File: src/rtl/l2_arbiter_rr.sv
// N-client arbiter onto the single-ported L2 line interface.
// Holds one grant per L2 transaction; round-robin or fixed-priority selection.
module l2_arbiter_rr #(
   parameter int NUM_CLIENTS = 2,
   parameter int ADDR_WIDTH  = 16,
   parameter int LINE_WIDTH  = 128,
   parameter bit RR_MODE     = 1'b1,
   localparam int GW         = (NUM_CLIENTS <= 2) ? 1 : $clog2(NUM_CLIENTS)
) (
   input  logic                              clk,
   input  logic                              rst_n,
   input  logic [NUM_CLIENTS*ADDR_WIDTH-1:0] l1_addr,
   input  logic [NUM_CLIENTS*LINE_WIDTH-1:0] l1_wdata,
   input  logic [NUM_CLIENTS-1:0]            l1_read,
   input  logic [NUM_CLIENTS-1:0]            l1_write,
   output logic [LINE_WIDTH-1:0]             l1_rdata,
   output logic [NUM_CLIENTS-1:0]            l1_resp,
   input  logic [LINE_WIDTH-1:0]             l2_rdata,
   input  logic                              l2_resp,
   output logic [ADDR_WIDTH-1:0]             l2_addr,
   output logic [LINE_WIDTH-1:0]             l2_wdata,
   output logic                              l2_read,
   output logic                              l2_write,
   output logic [GW-1:0]                     grant_id,
   output logic                              busy
);

   typedef enum logic {IDLE, BUSY} state_t;

   state_t                state_q, state_d;
   logic [GW-1:0]         grant_q, grant_d;
   logic [GW-1:0]         ptr_q, ptr_d;
   logic [GW-1:0]         base_ptr;
   logic [GW-1:0]         winner;
   logic                  found;
   logic [GW:0]           scan_idx;
   logic [NUM_CLIENTS-1:0] req;

   logic [ADDR_WIDTH-1:0] addr_arr  [NUM_CLIENTS];
   logic [LINE_WIDTH-1:0] wdata_arr [NUM_CLIENTS];

   for (genvar g = 0; g < NUM_CLIENTS; g++) begin : g_unpack
      assign addr_arr[g]  = l1_addr[g*ADDR_WIDTH +: ADDR_WIDTH];
      assign wdata_arr[g] = l1_wdata[g*LINE_WIDTH +: LINE_WIDTH];
   end

   assign req      = l1_read | l1_write;
   assign base_ptr = RR_MODE ? ptr_q : '0;
   assign l1_rdata = l2_rdata;
   assign grant_id = grant_q;
   assign busy     = (state_q == BUSY);

   // Scan clients starting at the base pointer, wrapping; first requester wins.
   always_comb begin
      found    = 1'b0;
      winner   = '0;
      scan_idx = '0;
      for (int i = 0; i < NUM_CLIENTS; i++) begin
         scan_idx = {1'b0, base_ptr} + (GW+1)'(i);
         if (scan_idx >= (GW+1)'(NUM_CLIENTS))
            scan_idx = scan_idx - (GW+1)'(NUM_CLIENTS);
         if (!found && req[scan_idx[GW-1:0]]) begin
            found  = 1'b1;
            winner = scan_idx[GW-1:0];
         end
      end
   end

   always_ff @(posedge clk or negedge rst_n) begin
      if (!rst_n) begin
         state_q <= IDLE;
         grant_q <= '0;
         ptr_q   <= '0;
      end else begin
         state_q <= state_d;
         grant_q <= grant_d;
         ptr_q   <= ptr_d;
      end
   end

   always_comb begin
      state_d  = state_q;
      grant_d  = grant_q;
      ptr_d    = ptr_q;
      l2_addr  = '0;
      l2_wdata = '0;
      l2_read  = 1'b0;
      l2_write = 1'b0;
      l1_resp  = '0;
      unique case (state_q)
         IDLE: begin
            if (found) begin
               grant_d = winner;
               state_d = BUSY;
            end
         end
         BUSY: begin
            // Granted client's live inputs pass straight through; write beats read.
            l2_addr  = addr_arr[grant_q];
            l2_wdata = wdata_arr[grant_q];
            l2_write = l1_write[grant_q];
            l2_read  = l1_read[grant_q] & ~l1_write[grant_q];
            if (l2_resp) begin
               l1_resp[grant_q] = 1'b1;
               state_d          = IDLE;
               if (RR_MODE)
                  ptr_d = (grant_q == GW'(NUM_CLIENTS - 1)) ? '0 : grant_q + GW'(1);
               else
                  ptr_d = '0;
            end
         end
         default: state_d = IDLE;
      endcase
   end

endmodule

File: config.mk
export PLATFORM = ihp-sg13g2
export DESIGN_NAME = l2_arbiter_rr
export DESIGN_NICKNAME = d
export VERILOG_FILES = /design/src/rtl/l2_arbiter_rr.sv
export SDC_FILE = /design/constraint.sdc
export NUM_CORES = 1
export LEC_CHECK = 0
export ABC_CLOCK_PERIOD_IN_PS = 800
export BUFFER_PORTS_ARGS = -buffer_cell sg13g2_buf_2
export CAP_MARGIN = 15
export CORE_AREA = 20 20 218 221
export DETAILED_ROUTE_END_ITERATION = 7
export DIE_AREA = 0 0 238 241
export GPL_TIMING_DRIVEN = 1
export PLACE_DENSITY = 0.46
export SYNTH_ARGS = -nofsm -noshare
export SYNTH_HDL_FRONTEND = slang
export SYNTH_SLANG_ARGS = --single-unit
export TNS_END_PERCENT = 30
File: constraint.sdc
create_clock -name clk -period 0.8 [get_ports clk]
set_input_delay 0.08 -clock clk [delete_from_list [all_inputs] [get_ports clk]]
set_output_delay 0.08 -clock clk [all_outputs]
set_load 0.02 [all_outputs]
==> impl_metrics.env, run 1 <==
export IMPL_status="complete, but fails checks"
export IMPL_violations="negative setup slack"
export IMPL_worst_slew_pin_slew_ns=0.133
export IMPL_yosysSeqAreaShare_pct=2.43
export IMPL_power_leakage_nw=1860
export IMPL_drv_fanout=0
export IMPL_routedWlPerCell_um=36.7
export IMPL_total_power_mw=7.68
export IMPL_hpwl_um=27100
export IMPL_rows=52
export IMPL_initial_core_util_pct=15.6
export IMPL_grt_max_degree=9
export IMPL_grt_pass1_vias=4705
export IMPL_finalSetupTns_ns=-27.28
export IMPL_cts_root_buffer="buf_8"
export IMPL_hp_class="in2reg"
export IMPL_synth_top_area_share_pct=43.5
export IMPL_ys_ff_latch=3
export IMPL_placed_area_mm2=0.00954
export IMPL_finalNonFillerCells=836
export IMPL_p_switching_mw=2.58
export IMPL_min_period_ns=1.05
export IMPL_synthTopCellsByArea="mux2_1 44%, and2_1 22%, buf_1 17%"
export IMPL_finalInstanceArea_mm2=0.0114
export IMPL_vias_per_cell=4.97
export IMPL_drive_gt1_share_pct=66.6
export IMPL_cts_made_buffers=3
export IMPL_drv_slew=0
export IMPL_synth_cell_type_count=18
export IMPL_setup_ws_ns=-0.246
export IMPL_vias=4157
export IMPL_multi_input_area_mm2=0.00419
export IMPL_fmax_mhz=956
export IMPL_drv_cap=0
export IMPL_pwr_share_seq_pct=3.4
export IMPL_drc=0
export IMPL_drt_first_pass_iters=4
export IMPL_highest_layer="Metal4"
export IMPL_dpl_worst_slack_ns=-0.201
export IMPL_dieArea_mm2=0.0574
export IMPL_grt_ovfl_total=0
export IMPL_crit_required_ns=0.72
export IMPL_grt_util_all_layers_pct=6.51
export IMPL_clockBufferDepth=2
export IMPL_period_share_pct=131
export IMPL_first_iter_violations=119
export IMPL_finClkSkew_ns=0.00114
export IMPL_yosysTopAreaCell="mux2_1"
export IMPL_slew_headroom_pct=94.7
export IMPL_seqCellArea_um2=151
export IMPL_synth_area_per_cell_um2=12.8
export IMPL_h_tree_depth=1
export IMPL_utilization_pct=29.4
export IMPL_place_congestion=0.652
export IMPL_synth_cells=472
export IMPL_num_nets_final=1260
export IMPL_drt_wl_total_um=30700
export IMPL_critPathCaptureType="primary output"
export IMPL_wl_metal2_um=14800
export IMPL_insertion_delay_ns=0.12
export IMPL_die_height_um=241
export IMPL_hold_viol=0
export IMPL_fin_hold_ws_ns=0.134
export IMPL_wl_metal4_um=537
export IMPL_critPathKind="reg2out"
export IMPL_setup_viol=148
export IMPL_tritoncts="built"
export IMPL_swShare_pct=33.6
export IMPL_crit_arrival_ns=0.97
export IMPL_wl_metal3_um=15400
export IMPL_yosysWarningCount=1
export IMPL_path_clk_slew_ns=0.02
export IMPL_core_mm2=0.0389
export IMPL_ir_worst_vdd_uv=12300
export IMPL_power_frac_clock_pct=4.5
export IMPL_power_per_cell_area_mw_per_mm2=673
export IMPL_antenna_found_initial=0
export IMPL_ant_nets=0
export IMPL_syn_nets=895
export IMPL_io_buffers=444
export IMPL_area_growth_synth_to_final_pct=88.8
export IMPL_power_frac_comb_pct=92.0
export IMPL_fillers=2630
export IMPL_synth_area_mm2=0.00605
export IMPL_rsz0062_at_grt="true"
export IMPL_die_w_um=238
export IMPL_n_antenna_cell=0
export IMPL_grt_pass1_wl_um=40700
export IMPL_place_inst=821
export IMPL_taps=0
export IMPL_io_pins=701
export IMPL_startpoint_type="flop"
export IMPL_cts_hold_buf=0
export IMPL_crit_fanout=7
export IMPL_intPower_mw=5.10
export IMPL_cts_num_sinks=3
==> flip-flops by register name, indices dropped and copies added, names as in the netlist <==
signal    count
grant_id      1
base_ptr      1
busy          1
==> layout by cell type (no fill, tap or decap), drive strengths merged, types with 2 or more instances in the layout <==
master and instances:
nor2 5, dfrbpq 3, inv 2, o21ai 2, buf 525, mux2 145
a22oi 2, and2 146
==> per-layer routing <==
| metal | GRT usage (%) | up-vias |
|---|---|---|
| Metal1 | - | 2142 |
| Metal2 | 13.4 | 1939 |
| Metal3 | 12.3 | 76 |
| Metal4 | 0.428 | 0 |
| Metal5 | 0 | - |
==> power groups by stage <==
stage / Sequential [mW] / Clock, mW / Combinational [mW]
after detailed placement: 0.265 / 0 / 5.44
after global placement: 0.263 / 0 / 5.46
after floorplan: 0.263 / 0 / 4.06
after CTS: 0.266 / 0.353 / 6.56
after global routing: 0.268 / 0.363 / 7.42
final: 0.264 / 0.348 / 7.07
==> kinds of logic after synthesis <==
kind of cell           count (synthesis)  share of synthesized area, %
AO/OA/AOI/OAI                          5                         0.869
buffers and inverters                163                          29.9
flip-flops                             3                          2.43
multiplexers                         145                          43.5
AND/OR/NAND/NOR                      156                          23.3
==> cell type report <==
type | count | area share, %
clock buffer | 3 | 0.620
clock inverter | 1 | 0.0477
inverter | 1 | 0.0477
multi-input combinational | 306 | 36.7
sequential | 3 | 1.32
timing repair buffer | 522 | 61.3
==> worst paths after layout <==
path	cells after the start	startpoint	to	slack (ns)
min in group asynchronous	1	rst_n	grant_id	0.16
min reg2reg	1	base_ptr	base_ptr	0.31
max in group asynchronous	1	rst_n	busy	0.62
max reg2reg	4	busy	grant_id	0.06
min	2	l2_resp	busy	0.13
max	6	grant_id	l2_wdata[19]	-0.25
==> critical path, stage by stage, from the launching register on <==
cell      delay [ns]
dfrbpq_2        0.23
buf_16          0.11
buf_16          0.07
buf_16          0.07
mux2_1          0.17
and2_1          0.11
buf_8           0.09
==> Yosys cell counts (all sizes together) <==
master / instances
a21o: 1
a22oi: 2
and2: 146
buf: 162
dfrbpq: 3
inv: 1
mux2: 145
nand2: 1
nand2b: 1
nand3b: 1
nor2: 5
nor3: 1
o21ai: 2
or2: 1
==> what timing repair did <==
action | 4_1_cts | 5_1_grt
setup endpoints to repair | 151 | 149
setup buffers | 1 | 10
resized for setup | 96 | 39
pin swaps | 35 | 30
No activity file was read; power rests on OpenSTA's default activity.
==> run 2: changes to the inputs <==
- PLACE_DENSITY: 0.46 -> default
==> run 2 against run 1 <==
The run still ends with negative setup slack unresolved; total power up 2.0%; register-to-register slack is essentially flat; sequential cell count stayed put.
==> impl_metrics.env, run 2 (synthesis gave the netlist of run 1 again) <==
export IMPL_holdPathStages=2
export IMPL_crit_required_ns=0.72
export IMPL_drv_fanout=0
export IMPL_drt_wl_total_um=32600
export IMPL_io_buffers=444
export IMPL_min_from="l2_resp"
export IMPL_n_antenna_cell=0
export IMPL_cts_num_sinks=3
export IMPL_hp_class="in2reg"
export IMPL_reg2reg_depth=5
export IMPL_power_leakage_nw=1860
export IMPL_drt_first_pass_iters=4
export IMPL_initial_core_util_pct=15.6
export IMPL_cts_made_buffers=3
export IMPL_antenna_found_initial=0
export IMPL_dieArea_mm2=0.0574
export IMPL_grt_pass1_wl_um=42300
export IMPL_core_mm2=0.0389
export IMPL_drc=0
export IMPL_fillers=2592
export IMPL_ir_worst_vdd_uv=20900
export IMPL_crit_arrival_ns=0.99
export IMPL_path_clk_slew_ns=0.02
export IMPL_power_per_cell_area_mw_per_mm2=678
export IMPL_ant_nets=0
export IMPL_grt_util_all_layers_pct=6.86
export IMPL_worst_slew_pin_slew_ns=0.120
export IMPL_place_congestion=0.657
export IMPL_startpoint_type="flop"
export IMPL_first_iter_violations=160
export IMPL_drive_gt1_share_pct=67.0
export IMPL_clockBufferDepth=2
export IMPL_status="complete, but fails checks"
export IMPL_hpwl_um=28800
export IMPL_taps=0
export IMPL_crit_buf_inv=5
export IMPL_critPathCaptureType="primary output"
export IMPL_h_tree_depth=1
export IMPL_die_height_um=241
export IMPL_cts_root_buffer="buf_8"
export IMPL_seqCellArea_um2=151
export IMPL_total_power_mw=7.83
export IMPL_layout_commonest_cell="buf_2"
export IMPL_grt_max_degree=9
export IMPL_grt_pass1_vias=4671
export IMPL_crit_fanout=8
export IMPL_crit_top_cell="buf_16"
export IMPL_r2r_end="base_ptr"
export IMPL_vias_per_cell=5.08
export IMPL_slew_headroom_pct=95.2
export IMPL_crit_slowest_cell="dfrbpq_2"
export IMPL_multi_input_area_mm2=0.00419
export IMPL_rsz0062_at_grt="true"
export IMPL_r2r_slack_ns=0.06
export IMPL_slowest_delay_ns=0.21
export IMPL_vias=4284
export IMPL_die_w_um=238
export IMPL_crit_family="buffers and inverters"
export IMPL_rows=52
export IMPL_critPathKind="reg2out"
export IMPL_min_period_ns=1.07
export IMPL_r2r_start="grant_id"
export IMPL_hold_viol=0
export IMPL_tritoncts="built"
export IMPL_routedWlPerCell_um=38.7
export IMPL_finClkSkew_ns=0.000390
export IMPL_utilization_pct=29.7
export IMPL_period_share_pct=134
export IMPL_drv_cap=0
export IMPL_fmax_mhz=936
export IMPL_drv_slew=0
export IMPL_dpl_worst_slack_ns=-0.475
export IMPL_num_nets_final=1267
export IMPL_final_cell_mix="361 x buf_2, 145 x mux2_1, 124 x buf_8, 99 x and2_1, 47 x and2_2"
export IMPL_setup_ws_ns=-0.268
export IMPL_io_pins=701
export IMPL_setup_viol=150
export IMPL_grt_ovfl_total=0
export IMPL_violations="negative setup slack"
export IMPL_area_growth_synth_to_final_pct=91.1
export IMPL_path_cells="buf_16 -> buf_16 -> buf_16 -> buf_16 -> mux2_1 -> and2_2 -> buf_8"
export IMPL_hold_end="busy"
export IMPL_insertion_delay_ns=0.12
run 2: where the power goes:
group	internal, mW	switching [mW]
clock network	0.278	0.0666
registers	0.240	0.0207
logic	4.65	2.57
total	5.17	2.66
run 2: per-layer routing:
layer	share of wire [%]	track usage, %	wire, um
Metal5	0	0	0
Metal4	2.2	0.474	718
Metal3	49	12.5	16100
Metal2	49	14.7	15900
run 2: layout make-up:
| class | count | share of cell area (%) |
|---|---|---|
| multi-input combinational | 306 | 36.2 |
| inverter | 1 | 0.0942 |
| clock buffer | 3 | 0.612 |
| clock inverter | 1 | 0.0471 |
| timing repair buffer | 529 | 61.7 |
| sequential | 3 | 1.30 |
run 2: repair_timing:
| action | 4_1_cts | 5_1_grt |
|---|---|---|
| gates resized for setup | 77 | 74 |
| setup buffers | 2 | 7 |
| hold buffers | 0 | 0 |
| setup endpoints to repair | 151 | 151 |
| endpoints found under the hold margin | 0 | 0 |
| pin swaps | 21 | 28 |
run 2: how the worst max path moves through the flow:
stage             start             to  slack, ns  cells after the start
2_1_floorplan  grant_id   l2_wdata[40]      -0.04                      5
3_3_place_gp   grant_id     l2_addr[1]      -0.15                      6
3_5_place_dp   grant_id  l2_wdata[112]      -0.47                      7
4_1_cts        grant_id   l2_wdata[26]      -0.29                      6
5_1_grt        grant_id     l2_addr[4]      -0.33                      7
6_report       grant_id  l2_wdata[108]      -0.27                      7
run 2: worst register-to-register path, stage delays in order, from the launching register on:
cell      delay [ns]
dfrbpq_2        0.21
buf_8           0.11
buf_16          0.08
buf_1           0.08
nor2_2          0.04
a21o_1          0.10
run 2: through the flow:
stage | hold WS, ns | area [um2] | std cells | setup TNS [ns]
floorplan | 0.160 | 6120 | 472 | -3.81
global placement | 0.160 | 9680 | 831 | -13.14
detailed placement | 0.160 | 9690 | 832 | -19.49
CTS | 0.154 | 10600 | 836 | -33.14
global route | 0.160 | 11600 | 843 | -37.16
finish | 0.144 | 11600 | 843 | -27.78
